`src/rtl/output_argmax_classifier.sv`:
```
// rtl/output_argmax_classifier.sv - Two-score argmax with valid/ack handshake; margin output under CLASSIFIER_MARGIN_EN
// Scores may arrive on different cycles; the decision is held until acknowledged.
module output_argmax_classifier #(
    parameter int SCORE_W   = 17,
    parameter bit TIE_CLASS = 1'b0
) (
    input  logic                      clk,
    input  logic                      rst,
    input  logic signed [SCORE_W-1:0] score0,
    input  logic                      score0_ready,
    input  logic signed [SCORE_W-1:0] score1,
    input  logic                      score1_ready,
    input  logic                      class_ack,
    output logic                      class_id,
    output logic                      class_valid,
`ifdef CLASSIFIER_MARGIN_EN
    output logic        [SCORE_W:0]   margin,
`endif
    output logic                      overrun
);

    typedef enum logic [1:0] {S_IDLE, S_PARTIAL, S_DECIDE, S_HOLD} state_t;

    state_t                    r_state;
    state_t                    w_next;
    logic signed [SCORE_W-1:0] r_s0;
    logic signed [SCORE_W-1:0] r_s1;
    logic                      r_got0;
    logic                      r_got1;
    logic                      r_class_id;
    logic                      r_class_valid;
    logic                      r_overrun;
    logic                      w_cap0;
    logic                      w_cap1;
    logic                      w_clr_got;
    logic                      w_set_ovr;
    logic                      w_decide;
    logic                      w_valid_set;
    logic                      w_valid_clr;
    logic                      w_cls;

    always_comb begin
        w_next      = r_state;
        w_cap0      = 1'b0;
        w_cap1      = 1'b0;
        w_clr_got   = 1'b0;
        w_set_ovr   = 1'b0;
        w_decide    = 1'b0;
        w_valid_set = 1'b0;
        w_valid_clr = 1'b0;
        case (r_state)
            S_IDLE: begin
                w_cap0 = score0_ready;
                w_cap1 = score1_ready;
                if (score0_ready && score1_ready)     w_next = S_DECIDE;
                else if (score0_ready || score1_ready) w_next = S_PARTIAL;
            end
            S_PARTIAL: begin
                w_cap0    = score0_ready;
                w_cap1    = score1_ready;
                w_set_ovr = (score0_ready && r_got0) || (score1_ready && r_got1);
                if ((r_got0 || score0_ready) && (r_got1 || score1_ready)) w_next = S_DECIDE;
            end
            S_DECIDE: begin
                w_decide  = 1'b1;
                w_set_ovr = score0_ready || score1_ready;
                w_next    = S_HOLD;
            end
            S_HOLD: begin
                // First HOLD cycle only raises class_valid; ack is meaningless until then.
                if (!r_class_valid) begin
                    w_valid_set = 1'b1;
                    w_set_ovr   = score0_ready || score1_ready;
                end else if (class_ack) begin
                    w_valid_clr = 1'b1;
                    w_clr_got   = 1'b1;
                    w_cap0      = score0_ready;
                    w_cap1      = score1_ready;
                    if (score0_ready && score1_ready)      w_next = S_DECIDE;
                    else if (score0_ready || score1_ready) w_next = S_PARTIAL;
                    else                                   w_next = S_IDLE;
                end else begin
                    w_set_ovr = score0_ready || score1_ready;
                end
            end
            default: w_next = S_IDLE;
        endcase
    end

    always_comb begin
        w_cls = TIE_CLASS;
        if (r_s1 > r_s0)      w_cls = 1'b1;
        else if (r_s0 > r_s1) w_cls = 1'b0;
    end

    always_ff @(posedge clk) begin
        if (rst) begin
            r_state       <= S_IDLE;
            r_s0          <= '0;
            r_s1          <= '0;
            r_got0        <= 1'b0;
            r_got1        <= 1'b0;
            r_class_id    <= 1'b0;
            r_class_valid <= 1'b0;
            r_overrun     <= 1'b0;
        end else begin
            r_state <= w_next;
            if (w_cap0) r_s0 <= score0;
            if (w_cap1) r_s1 <= score1;
            if (w_clr_got) begin
                r_got0 <= w_cap0;
                r_got1 <= w_cap1;
            end else begin
                r_got0 <= r_got0 | w_cap0;
                r_got1 <= r_got1 | w_cap1;
            end
            if (w_decide)         r_class_id    <= w_cls;
            if (w_valid_set)      r_class_valid <= 1'b1;
            else if (w_valid_clr) r_class_valid <= 1'b0;
            if (w_set_ovr)        r_overrun     <= 1'b1;
        end
    end

`ifdef CLASSIFIER_MARGIN_EN
    // Sign-extend before subtracting so the extreme difference cannot overflow.
    logic signed [SCORE_W:0] w_diff;
    logic        [SCORE_W:0] w_abs;
    logic        [SCORE_W:0] r_margin;

    assign w_diff = {r_s0[SCORE_W-1], r_s0} - {r_s1[SCORE_W-1], r_s1};
    assign w_abs  = w_diff[SCORE_W] ? -w_diff : w_diff;

    always_ff @(posedge clk) begin
        if (rst)           r_margin <= '0;
        else if (w_decide) r_margin <= w_abs;
    end

    assign margin = r_margin;
`endif

    assign class_id    = r_class_id;
    assign class_valid = r_class_valid;
    assign overrun     = r_overrun;

endmodule

```
`config.mk`:
```
export PLATFORM = ihp-sg13g2
export DESIGN_NAME = output_argmax_classifier
export DESIGN_NICKNAME = d
export VERILOG_FILES = /design/src/rtl/output_argmax_classifier.sv
export SDC_FILE = /design/constraint.sdc
export NUM_CORES = 1
export LEC_CHECK = 0
export BUFFER_PORTS_ARGS = -buffer_cell sg13g2_buf_2
export CORE_MARGIN = 20
export CORE_UTILIZATION = 39
export DETAILED_ROUTE_END_ITERATION = 12
export GPL_TIMING_DRIVEN = 0
export PLACE_DENSITY = 0.62
export REMOVE_ABC_BUFFERS = 1
export SLEW_MARGIN = 25
export SYNTH_ARGS = -nofsm -noshare
export SYNTH_HDL_FRONTEND = slang
export SYNTH_SLANG_ARGS = --single-unit
```
`constraint.sdc`:
```
create_clock -name clk -period 2.6 [get_ports clk]
set_clock_uncertainty 0.15 [all_clocks]
set_input_delay 0.52 -clock clk [delete_from_list [all_inputs] [get_ports clk]]
set_output_delay 0.52 -clock clk [all_outputs]
set_load 0.01 [all_outputs]
```
Word-level counts from Yosys, hierarchy flattened

Cells that the tools add are included.

Register bits after elaboration: 41
Latch bits: 0
Bits in writable memories: 0
ROM bits: 0
Input bits: 39
Logic and storage cells: 58
Memories kept: 0

Add/subtract/negate cells: 0
Multipliers: 0
Div/mod/pow operators: 0
$lt $le $gt $ge: 1
Equal/unequal tests: 7
Shift-type cells: 0
Mux-type cells: 28
Bitwise gates (word level): 2
Reductions and logical operators: 12

Operator list:

| cell               | number |
|---|---|
| $mux 1             | 18 |
| $gt 17x17->1       | 1 |
| $mux 2             | 6 |
| $pmux 2 s4         | 1 |
| $ne 2x2->1 const B | 3 |
| $eq 2x2->1 const B | 2 |
| $logic_and 1x1->1  | 4 |
| $logic_or 1x1->1   | 4 |
| $pmux 1 s2         | 2 |
| $reduce_and 4->1   | 1 |
| $ne 3x3->1 const B | 1 |
| $pmux 1 s3         | 1 |
| $eq 2x1->1 const B | 1 |
| $logic_not 2->1    | 1 |
| $or 1x1->1         | 2 |
| $reduce_bool 2->1  | 1 |
| $reduce_or 2->1    | 1 |

Depth between registers and ports, before layout

Gate-level depths: netlist (run 1).

Depth after elaboration: 6
Gate-level depth with buffers: 7
Gate-level depth less buffers: 6

Worst setup path before layout (run 1)

No wires, ideal clock.

Path kind: input-to-reg
Start: in class_ack
End: reg r_s0[13]
Library setup time: 0.126 ns
Data arrival time: 1.193 ns
Required time: 2.324 ns
Slack: 1.131 ns
Stages: 7
Path buffers: 2
Cell sequence: nand3_1 nand2_2 and2_1 buf_2 buf_4 nand2_1 a21oi_1

Word-level cells in the longest chain between the ends: 3

Ends and longest elaborated chain:

| what                   | line | RTL |
|---|---|---|
| start: declaration     | 13   | `input logic class_ack,` |
| $mux 1                 | 74   | `end else if (class_ack) begin` |
| $mux 1                 | 71   | `if (!r_class_valid) begin` |
| $pmux 1 s2             | 51   | `case (r_state)` |
| end signal: assignment | 108  | `if (w_cap0) r_s0 <= score0;` |
| end: declaration       | 26   | `logic signed [SCORE_W-1:0] r_s0;` |

No other way between the ends.
A chain may end at the register's enable or synchronous reset.

Worst setup path after layout (run 1)

Start: in class_ack
End: reg r_s1[16]

Word-level cells in the longest chain between the ends: 3

Ends and longest elaborated chain:

| what                   | line | RTL |
|---|---|---|
| $mux 1                 | 74   |  |
| $mux 1                 | 71   |  |
| $pmux 1 s2             | 51   |  |
| end signal: assignment | 109  | `if (w_cap1) r_s1 <= score1;` |
| end: declaration       | 27   | `logic signed [SCORE_W-1:0] r_s1;` |

No other way between the ends.

==> results.yml, run 1 <==
synth:
  ys_seq_area_share_pct: 49.0
  muxShareOfSynthArea_pct: 0.886
  yosysTopAreaCellShare_pct: 49.0
  synth_top_area_cell: "dfrbpq_1"
  ys.flop_type: "dfrbpq_1"
  synth.distinct_cells: 27
  synth_area_um2: 4100
  synth-seq-cells: 41
  ys_top_cells_by_area: "dfrbpq_1, nand2_1, a21oi_1, xnor2_1, nor3_1"
  synthCells: 272
  avgSynthCellArea_um2: 15.1
  ys.warnings.count: 1
  yosys.area_share.simple_pct: 26.3
  synth_compound_area_share_pct: 13.6
  synth_comb_area_leader: "simple AND/OR/NAND/NOR gates"
  synth-xor-area-share_pct: 6.02
  synth_common_cells: "nand2_1, a21oi_1, dfrbpq_1, xnor2_1, nor3_1"
  synth_most_common_cell: "nand2_1"
worst_setup_path:
  worst_ep_required_time_ns: 2.55
  critical_path_class: "in2reg"
  cp_common_cell: "buf_1"
  start_kind: "input port"
  cpPeakStageDelay_ns: 0.25
  cp_max_fo: 8
  critPathSlowestCell: "buf_1"
  end_kind: "flip-flop"
  cp_num_buf_inv: 3
  critPathTopFamily: "simple AND/OR/NAND/NOR gates"
  crit_chain: "buf_2, nand3_1, nand2_2, and2_1, buf_1, buf_1, nand2_1, a21oi_1"
  arrival_ns: 1.76
run_status:
  status: "finished, final reports clean"
routing:
  post_drt_wl_per_cell_um: 22.0
  wl_metal3_um: 3610
  totalWireLength_um: 8190
  num_vias: 2035
  vias_per_cell: 5.46
  wl_metal4_um: 129
  drt-initial-drc-count: 109
  drc: 0
  ant_nets: 0
  metal2_length_um: 4450
  drt_pass1_iterations: 4
die:
  rows: 26
  ios: 42
  die_x_um: 142
  taps: 0
  start_util_pct: 40.8
  die-area_um2: 20300
  coreArea_um2: 10000
  dieHeight_um: 142
timing:
  slew_headroom_pct: 88.5
  hold_violations: 0
  final.period_utilization_pct: 69.4
  setup_viol: 0
  drv_slew: 0
  max_slew.worst_pin.slew_ns: 0.287
  min_period_ns: 1.80
  tns_ns: 0
  drv_fanout: 0
  rsz0062_at_grt: "false"
  fmax_ghz: 0.554
cts:
  cts_buffers: 9
  clk_latency_ns: 0.24
  cts_root_buf: "buf_4"
  clkTransAtPathRegs_ns: 0.04
  cts_setup_buffers: 0
  ctsHoldBuffers: 0
  cts_tree: "done"
  clock_path_buffers: 2
  ctsResizeCount: 0
  cts.htree.levels: 3
  cts.sinks: 41
grt:
  antenna_found_initial: 0
  track_usage_pct: 5.84
  grt_pass1_wl_um: 12700
  grt_max_degree: 9
  grt_pass1_vias: 2080
  grt_overflow_total: 0
cells_and_area:
  syn2layout_area_growth_pct: 20.5
  multi_input_area_um2: 1920
  fin_util_pct: 49.2
  insertedDiodeCount: 0
  fill_cells: 638
  drive_above_1_share_pct: 14.7
  regArea_um2: 2010
  final_cells: 373
  fin_nets: 407
placement:
  gp_congestion: 0.487
  hpwl_um: 6350
  dp_cells: 357
  portBuffers: 41
min_path:
  worstHoldPathType: "reg2reg"
flow_run:
  cap_violations: 0
pwr:
  leakage_nw: 329
  power_density_nw_per_um2: 291
  ir_worst_vdd_uv: 2090
## metal layers
layer	part of all wire (%)	GRT usage [%]	vias up
Metal3	44	8.99	27
Metal4	1.6	0	0
Metal2	54	15.1	909
Metal1	-	-	1099
Metal5	0	0	-
## per-stage QoR
step                total power [W]  instance area [um2]  hold WS (ns)  setup slack [ns]
global placement            0.00114                 4650         0.147             0.786
finish                      0.00144                 4940         0.161             0.796
floorplan                   0.00107                 4270         0.132              1.16
CTS                         0.00145                 4940         0.167             0.759
detailed placement          0.00116                 4770         0.155             0.524
global route                0.00150                 4940         0.180             0.715
## path summary, 6_finish.rpt
kind	startpoint	end	slack, ns	cells after the start
setup / recovery	class_ack	r_s1[16]	0.80	8
hold / removal	class_id	class_id	0.16	2
setup reg to reg	r_state[0]	r_s1[16]	0.86	7
hold reg to reg	class_id	class_id	0.16	2
## cell usage in the layout, fill, tap and decap left out
| cell type | n |
|---|---|
| nand2_1 | 70 |
| a21oi_1 | 45 |
| dfrbpq_1 | 41 |
| tiehi | 41 |
| buf_2 | 41 |
| xnor2_1 | 17 |
| buf_1 | 17 |
| inv_1 | 16 |
| nor3_1 | 11 |
| nor2_1 | 10 |
| nor2b_1 | 10 |
| nand2b_1 | 9 |
| buf_4 | 9 |
| o21ai_1 | 8 |
| nand3_1 | 5 |
| nand4_1 | 4 |
| nand2_2 | 3 |
| and4_1 | 2 |
| a22oi_1 | 2 |
| and2_1 | 2 |
| nor4_1 | 2 |
| mux2_1 | 2 |
| a221oi_1 | 2 |
| a21o_1 | 1 |
| nand3b_1 | 1 |
| a21oi_2 | 1 |
| nor4_2 | 1 |
## state kept, by name, summed over array words and instances (netlist names)
signal / flops
overrun: 1
r_state: 2
r_s0: 17
class_id: 1
class_valid: 1
r_got1: 1
r_s1: 17
r_got0: 1
## cell families after synthesis
| family | count (synthesis) |
|---|---|
| XOR/XNOR | 17 |
| multiplexers | 2 |
| AO/OA/AOI/OAI | 59 |
| buffers and inverters | 22 |
| flip-flops | 41 |
| AND/OR/NAND/NOR | 130 |
| other | 1 |
## worst reg2reg max path: cells and delay by family (launching register included)
kind | cells | stage delay [ns]
AO/OA/AOI/OAI | 1 | 0.09
AND/OR/NAND/NOR | 4 | 0.63
buffers and inverters | 2 | 0.49
flip-flops | 1 | 0.25
## report_power, final
| part | switching, W | total [W] | internal (W) |
|---|---|---|---|
| logic | 0.000114 | 0.000199 | 0.0000852 |
| clock network | 0.000158 | 0.000293 | 0.000135 |
| registers | 0.0000316 | 0.000947 | 0.000915 |
## cell type report
| cell class | instances | share of cell area (%) |
|---|---|---|
| inverters | 9 | 0.992 |
| clock buffers | 9 | 2.65 |
| flip-flops and latches | 41 | 40.7 |
| multi-input cells | 208 | 38.9 |
| tie cells | 41 | 6.02 |
| repair buffers | 58 | 10.0 |
| clock inverters | 7 | 0.771 |
No activity file was read; power rests on OpenSTA's default activity.
==> run 2, diff against run 1 <==
Settings changed: ABC_AREA set to 1, PLACE_DENSITY 0.62 to 0.65.
Clock period 2.6 ns to 1.49 ns, I/O delays scaled along.
==> run 2 against run 1 <==
Effect of this change:
- die area is 3.8% lower
- count of clock-buffer cells in the layout stayed put
- via count is 9.2% lower
==> results.yml, run 2 <==
cts:
  cts.htree.levels: 3
  cts.sinks: 41
  clkTransAtPathRegs_ns: 0.04
  cts_root_buf: "buf_4"
  cts_buffers: 9
  clk_latency_ns: 0.23
  clock_path_buffers: 2
  cts_setup_buffers: 0
  cts_tree: "done"
pwr:
  ir_worst_vdd_uv: 4140
  leakage_nw: 308
  pwr-share-clk_pct: 19.5
  power_frac_comb_pct: 14.9
  switching_share_pct: 20.9
  power.internal_w: 0.00202
  pwr-share-seq_pct: 65.6
  power.switching_w: 0.000535
  power_density_nw_per_um2: 538
cells_and_area:
  final_cells: 370
  reg.largest.list: "r_s0 (17), r_s1 (17), r_state (2)"
  syn2layout_area_growth_pct: 22.5
  fin_util_pct: 50.6
  regArea_um2: 2010
  insertedDiodeCount: 0
  final_common_cell: "a21oi_1"
  final_area_um2: 4750
  fin_nets: 404
  drive_above_1_share_pct: 18.1
  multi_input_area_um2: 1530
  fill_cells: 570
  final_cell_mix: "a21oi_1, inv_1, buf_2"
grt:
  grt_max_degree: 9
  grt_pass1_wl_um: 11200
  grt_pass1_vias: 1919
  antenna_found_initial: 0
  grt_overflow_total: 0
  track_usage_pct: 5.21
die:
  coreArea_um2: 9390
  die_x_um: 140
  ios: 42
  rows: 25
  taps: 0
  dieHeight_um: 140
  die-area_um2: 19500
  start_util_pct: 41.3
placement:
  gp_congestion: 0.482
  portBuffers: 41
  placed_area_um2: 4570
  dp_cells: 355
  pre_cts_ws_ns: -0.281
  hpwl_um: 5700
timing:
  slew_headroom_pct: 92.9
  drv_fanout: 0
  min_period_ns: 1.40
  max_slew.worst_pin.slew_ns: 0.177
  final.period_utilization_pct: 93.7
  setup_viol: 0
  worst_slack_ns: 0.0945
  rsz0062_at_grt: "false"
  hold_violations: 0
  drv_slew: 0
  fmax_ghz: 0.717
  tns_ns: 0
routing:
  post_drt_wl_per_cell_um: 18.9
  totalWireLength_um: 7010
  drt_pass1_iterations: 4
  ant_nets: 0
  drc: 0
  metal2_length_um: 4030
  wl_metal3_um: 2950
  wl_metal4_um: 24
  drt-initial-drc-count: 85
  vias_per_cell: 4.99
  num_vias: 1848
worst_setup_path:
  cp_max_fo: 8
  worst_ep_required_time_ns: 1.45
  arrival_ns: 1.35
  end_kind: "flip-flop"
  start_kind: "flip-flop"
  critical_path_class: "reg2reg"
  rrSetupSlack_ns: 0.09
synth:
  synth_area_um2: 3880
  synth.distinct_cells: 27
  ys.flop_type: "dfrbpq_1"
  ys.warnings.count: 1
  synth_top_area_cell: "dfrbpq_1"
  synth-seq-cells: 41
  synth_common_cells: "a21oi_1, o21ai_1, dfrbpq_1, inv_1, nand2_1"
  avgSynthCellArea_um2: 14.6
  ys_top_cells_by_area: "dfrbpq_1, a21oi_1, o21ai_1, inv_1, nand2_1"
  ys_seq_area_share_pct: 51.8
  synth_most_common_cell: "a21oi_1"
  yosysTopAreaCellShare_pct: 51.8
  synthCells: 266
flow_run:
  cap_violations: 0
run_status:
  status: "finished, final reports clean"
min_path:
  worstHoldPathType: "in2reg"
-- run 2: final cells by class --
| cell class | instances | area share [%] |
|---|---|---|
| Tie cell | 41 | 6.26 |
| Clock buffer | 9 | 2.75 |
| Inverter | 42 | 5.00 |
| Timing Repair Buffer | 57 | 10.8 |
| Multi-Input combinational cell | 173 | 32.1 |
| Sequential cell | 41 | 42.3 |
| Clock inverter | 7 | 0.802 |
-- run 2: final timing paths --
kind	from	endpoint	cells after the start
hold reg to reg	r_s0[11]	r_s0[11]	2
hold / removal	rst	overrun	2
setup reg to reg	r_state[0]	r_s0[8]	8
setup / recovery	r_state[0]	r_s0[8]	8
-- run 2: kinds of logic after synthesis --
kind of cell | Yosys count | share of synthesized area [%]
flops | 41 | 51.8
compound gates | 100 | 23.7
buf+inv | 51 | 8.65
other cells | 1 | 0.187
simple gates | 71 | 15.0
xor+xnor | 2 | 0.748
-- run 2: metrics by stage --
stage,power (W),hold slack (ns)
global placement,0.00204,0.133
CTS,0.00257,0.0840
finish,0.00256,0.0865
floorplan,0.00193,0.116
global route,0.00267,0.0779
detailed placement,0.00207,0.140
-- run 2: layer usage --
| metal | track usage [%] | vias to the layer above | part of all wire [%] |
|---|---|---|---|
| Metal3 | 7.95 | 8 | 42 |
| Metal1 | - | 1072 | - |
| Metal4 | 0 | 0 | 0.34 |
| Metal5 | 0 | - | 0 |
| Metal2 | 13.6 | 768 | 58 |
-- run 2: repair_timing --
item / CTS / global route
setup endpoints to repair: 10 / 16
gates resized for setup: 6 / 3
hold buffers: 0 / 0
-- run 2: worst max-delay path: stages (launching register included) --
cell,delay [ns]
dfrbpq_1,0.24
and3_1,0.17
nand2b_2,0.12
nand2_2,0.11
buf_4,0.13
buf_2,0.10
buf_4,0.10
o21ai_1,0.11
a21oi_1,0.06
-- run 2: power by group through the flow --
stage	registers (W)	clock network [W]	logic [W]
5_1_grt	0.00168	0.000554	0.000435
4_1_cts	0.00168	0.000517	0.000379
2_1_floorplan	0.00169	0	0.000249
3_5_place_dp	0.00170	0	0.000372
6_report	0.00168	0.000498	0.000381
3_3_place_gp	0.00169	0	0.000350
==> run 3, diff against run 2 <==
Settings changed: ABC_AREA 1 to unset, PLACE_DENSITY 0.65 to 0.71.
==> run 3 against run 2 <==
Effect of this change:
- routed wire length increased by 17%
- design area up 4.9%
- cell count increased by 1.6%
- clock power is essentially flat
- global-route usage grew 0.68 points
- setup slack better by 0.0090 ns
- sequential share of layout area shrank 1.9 points
- register-to-register slack hardly changed
- non-clock buffer count grew 4
- critical path type unchanged
- critical endpoint is now class_id
==> results.yml, run 3 (same netlist as run 1, synthesis figures left out) <==
run_status:
  status: "finished, final reports clean"
worst_setup_path:
  reg2regPathDepth: 6
  arrival_ns: 1.34
  cpPeakStageDelay_ns: 0.29
  r2r_end: "class_id"
  rrSetupSlack_ns: 0.10
  critical_path_class: "reg2reg"
  cp_num_buf_inv: 0
  end_kind: "flip-flop"
  cp_max_fo: 4
  start_kind: "flip-flop"
  worst_ep_required_time_ns: 1.44
  crit_chain: "xnor2_1, nand4_1, nor4_1, o21ai_1, a21oi_2, nor4_2"
  critPathSlowestCell: "nor4_1"
  critPathTopFamily: "simple AND/OR/NAND/NOR gates"
  timing.rr.start: "r_s1[10]"
min_path:
  min_path_cells: 3
  hold_end: "r_s1[5]"
  worstHoldPathType: "in2reg"
  hp-start: "score1[5]"
grt:
  antenna_found_initial: 0
  grt_pass1_vias: 2010
  grt_use_metal4_pct: 0
  grtUsagemetal2_pct: 15.8
  grt_overflow_total: 0
  track_usage_pct: 5.89
  top_usage_layer: "Metal2"
  metal3_usage_pct: 8.64
  grt_pass1_wl_um: 13000
  grt_max_degree: 9
timing:
  fmax_ghz: 0.721
  rsz0062_at_grt: "false"
  final.period_utilization_pct: 93.1
  setup_viol: 0
  hold_violations: 0
  slew_headroom_pct: 90.0
  max_slew.worst_pin.slew_ns: 0.251
  drv_fanout: 0
  drv_slew: 0
  min_period_ns: 1.39
cts:
  ctsHoldBuffers: 0
  cts.htree.levels: 3
  clock_path_buffers: 2
  clkTransAtPathRegs_ns: 0.04
  cts_buffers: 9
  cts_tree: "done"
  cts.sinks: 41
  cts_root_buf: "buf_4"
  clk_latency_ns: 0.23
die:
  ios: 42
  dieHeight_um: 142
  rows: 26
  taps: 0
  start_util_pct: 40.8
  die-area_um2: 20300
  coreArea_um2: 10000
  die_x_um: 142
placement:
  hpwl_um: 6440
  placed_area_um2: 4770
  dp_cells: 357
  gp_congestion: 0.497
  portBuffers: 41
pwr:
  power_frac_comb_pct: 14.3
  power.switching_w: 0.000517
  pwr-share-seq_pct: 65.9
  power_density_nw_per_um2: 504
  switching_share_pct: 20.6
  total_power_w: 0.00251
  ir_worst_vdd_uv: 4320
  power.internal_w: 0.00199
  leakage_nw: 328
  pwr-share-clk_pct: 19.8
cells_and_area:
  reg.largest.list: "r_s0 (17), r_s1 (17), r_state (2)"
  final_common_cell: "nand2_1"
  insertedDiodeCount: 0
  multi_input_area_um2: 1920
  drive_above_1_share_pct: 16.0
  final_cells: 376
  syn2layout_area_growth_pct: 21.7
  fin_nets: 410
  final_cell_mix: "nand2_1, a21oi_1, buf_2"
  final_area_um2: 4990
  regArea_um2: 2010
  fill_cells: 626
routing:
  wl_metal3_um: 3430
  drt_pass1_iterations: 4
  wl_metal4_um: 211
  totalWireLength_um: 8170
  vias_per_cell: 5.29
  drt-initial-drc-count: 90
  post_drt_wl_per_cell_um: 21.7
  ant_nets: 0
  metal2_length_um: 4510
  num_vias: 1989
  drc: 0
flow_run:
  cap_violations: 0
[run 3: changes by cell type in the layout (fill, tap and decap cells not counted), sizes merged, moves of 5 or more]
cell	change
nand2	+43
o21ai	-36
inv	-33
xnor2	+17
nor2	-14
nor3	+8
a21oi	-7
nand2b	+7
nor2b	+5
[run 3: area by class of cell]
class | count | share of cell area, %
clock inverter | 7 | 0.764
timing repair buffer | 61 | 10.8
clock buffer | 9 | 2.62
inverter | 9 | 0.983
multi-input combinational | 208 | 38.5
sequential | 41 | 40.3
tie | 41 | 5.97
[run 3: stage by stage]
stage | setup TNS, ns | setup WS (ns) | hold slack (ns) | util (%)
2_1_floorplan | 0 | 0.273 | 0.132 | -
3_3_place_gp | -1.38 | -0.0969 | 0.144 | 46.2
3_5_place_dp | -3.99 | -0.378 | 0.156 | 47.5
4_1_cts | 0 | 0.0202 | 0.0742 | 49.3
5_1_grt | 0 | 0.00791 | 0.0658 | 49.6
6_report | 0 | 0.103 | 0.0890 | 49.6
[run 3: power groups by stage]
stage | combinational [W] | clock, W | sequential, W
after floorplan | 0.000215 | 0 | 0.00166
after global placement | 0.000317 | 0 | 0.00167
after detailed placement | 0.000346 | 0 | 0.00167
after CTS | 0.000350 | 0.000517 | 0.00165
after global routing | 0.000404 | 0.000562 | 0.00166
final | 0.000360 | 0.000497 | 0.00165
[run 3: worst reg2reg max path, stage by stage, from the launching register on]
cell and delay [ns]:
dfrbpq_1 0.22, xnor2_1 0.11, nand4_1 0.22, nor4_1 0.29, o21ai_1 0.13, a21oi_2 0.09, nor4_2 0.05
[run 3: worst max-delay path by stage]
stage / start / to / depth (start not counted)
final: r_s1[10] / class_id / 6
after floorplan: class_ack / r_s0[0] / 5
after global routing: class_valid / r_s0[7] / 7
after global placement: class_ack / r_s0[7] / 6
after CTS: r_state[0] / r_s0[7] / 7
after detailed placement: class_ack / r_s0[7] / 8
[run 3: per-layer routing]
metal	vias up	part of all wire, %
Metal2	839	55
Metal5	-	0.26
Metal4	2	2.6
Metal3	38	42
Metal1	1110	-
[run 3: what timing repair did]
action | in CTS | in global routing
resized for setup | 3 | 3
endpoints found under the setup margin | 14 | 15
pin swaps | 1 | 2
setup buffers | 1 | 2
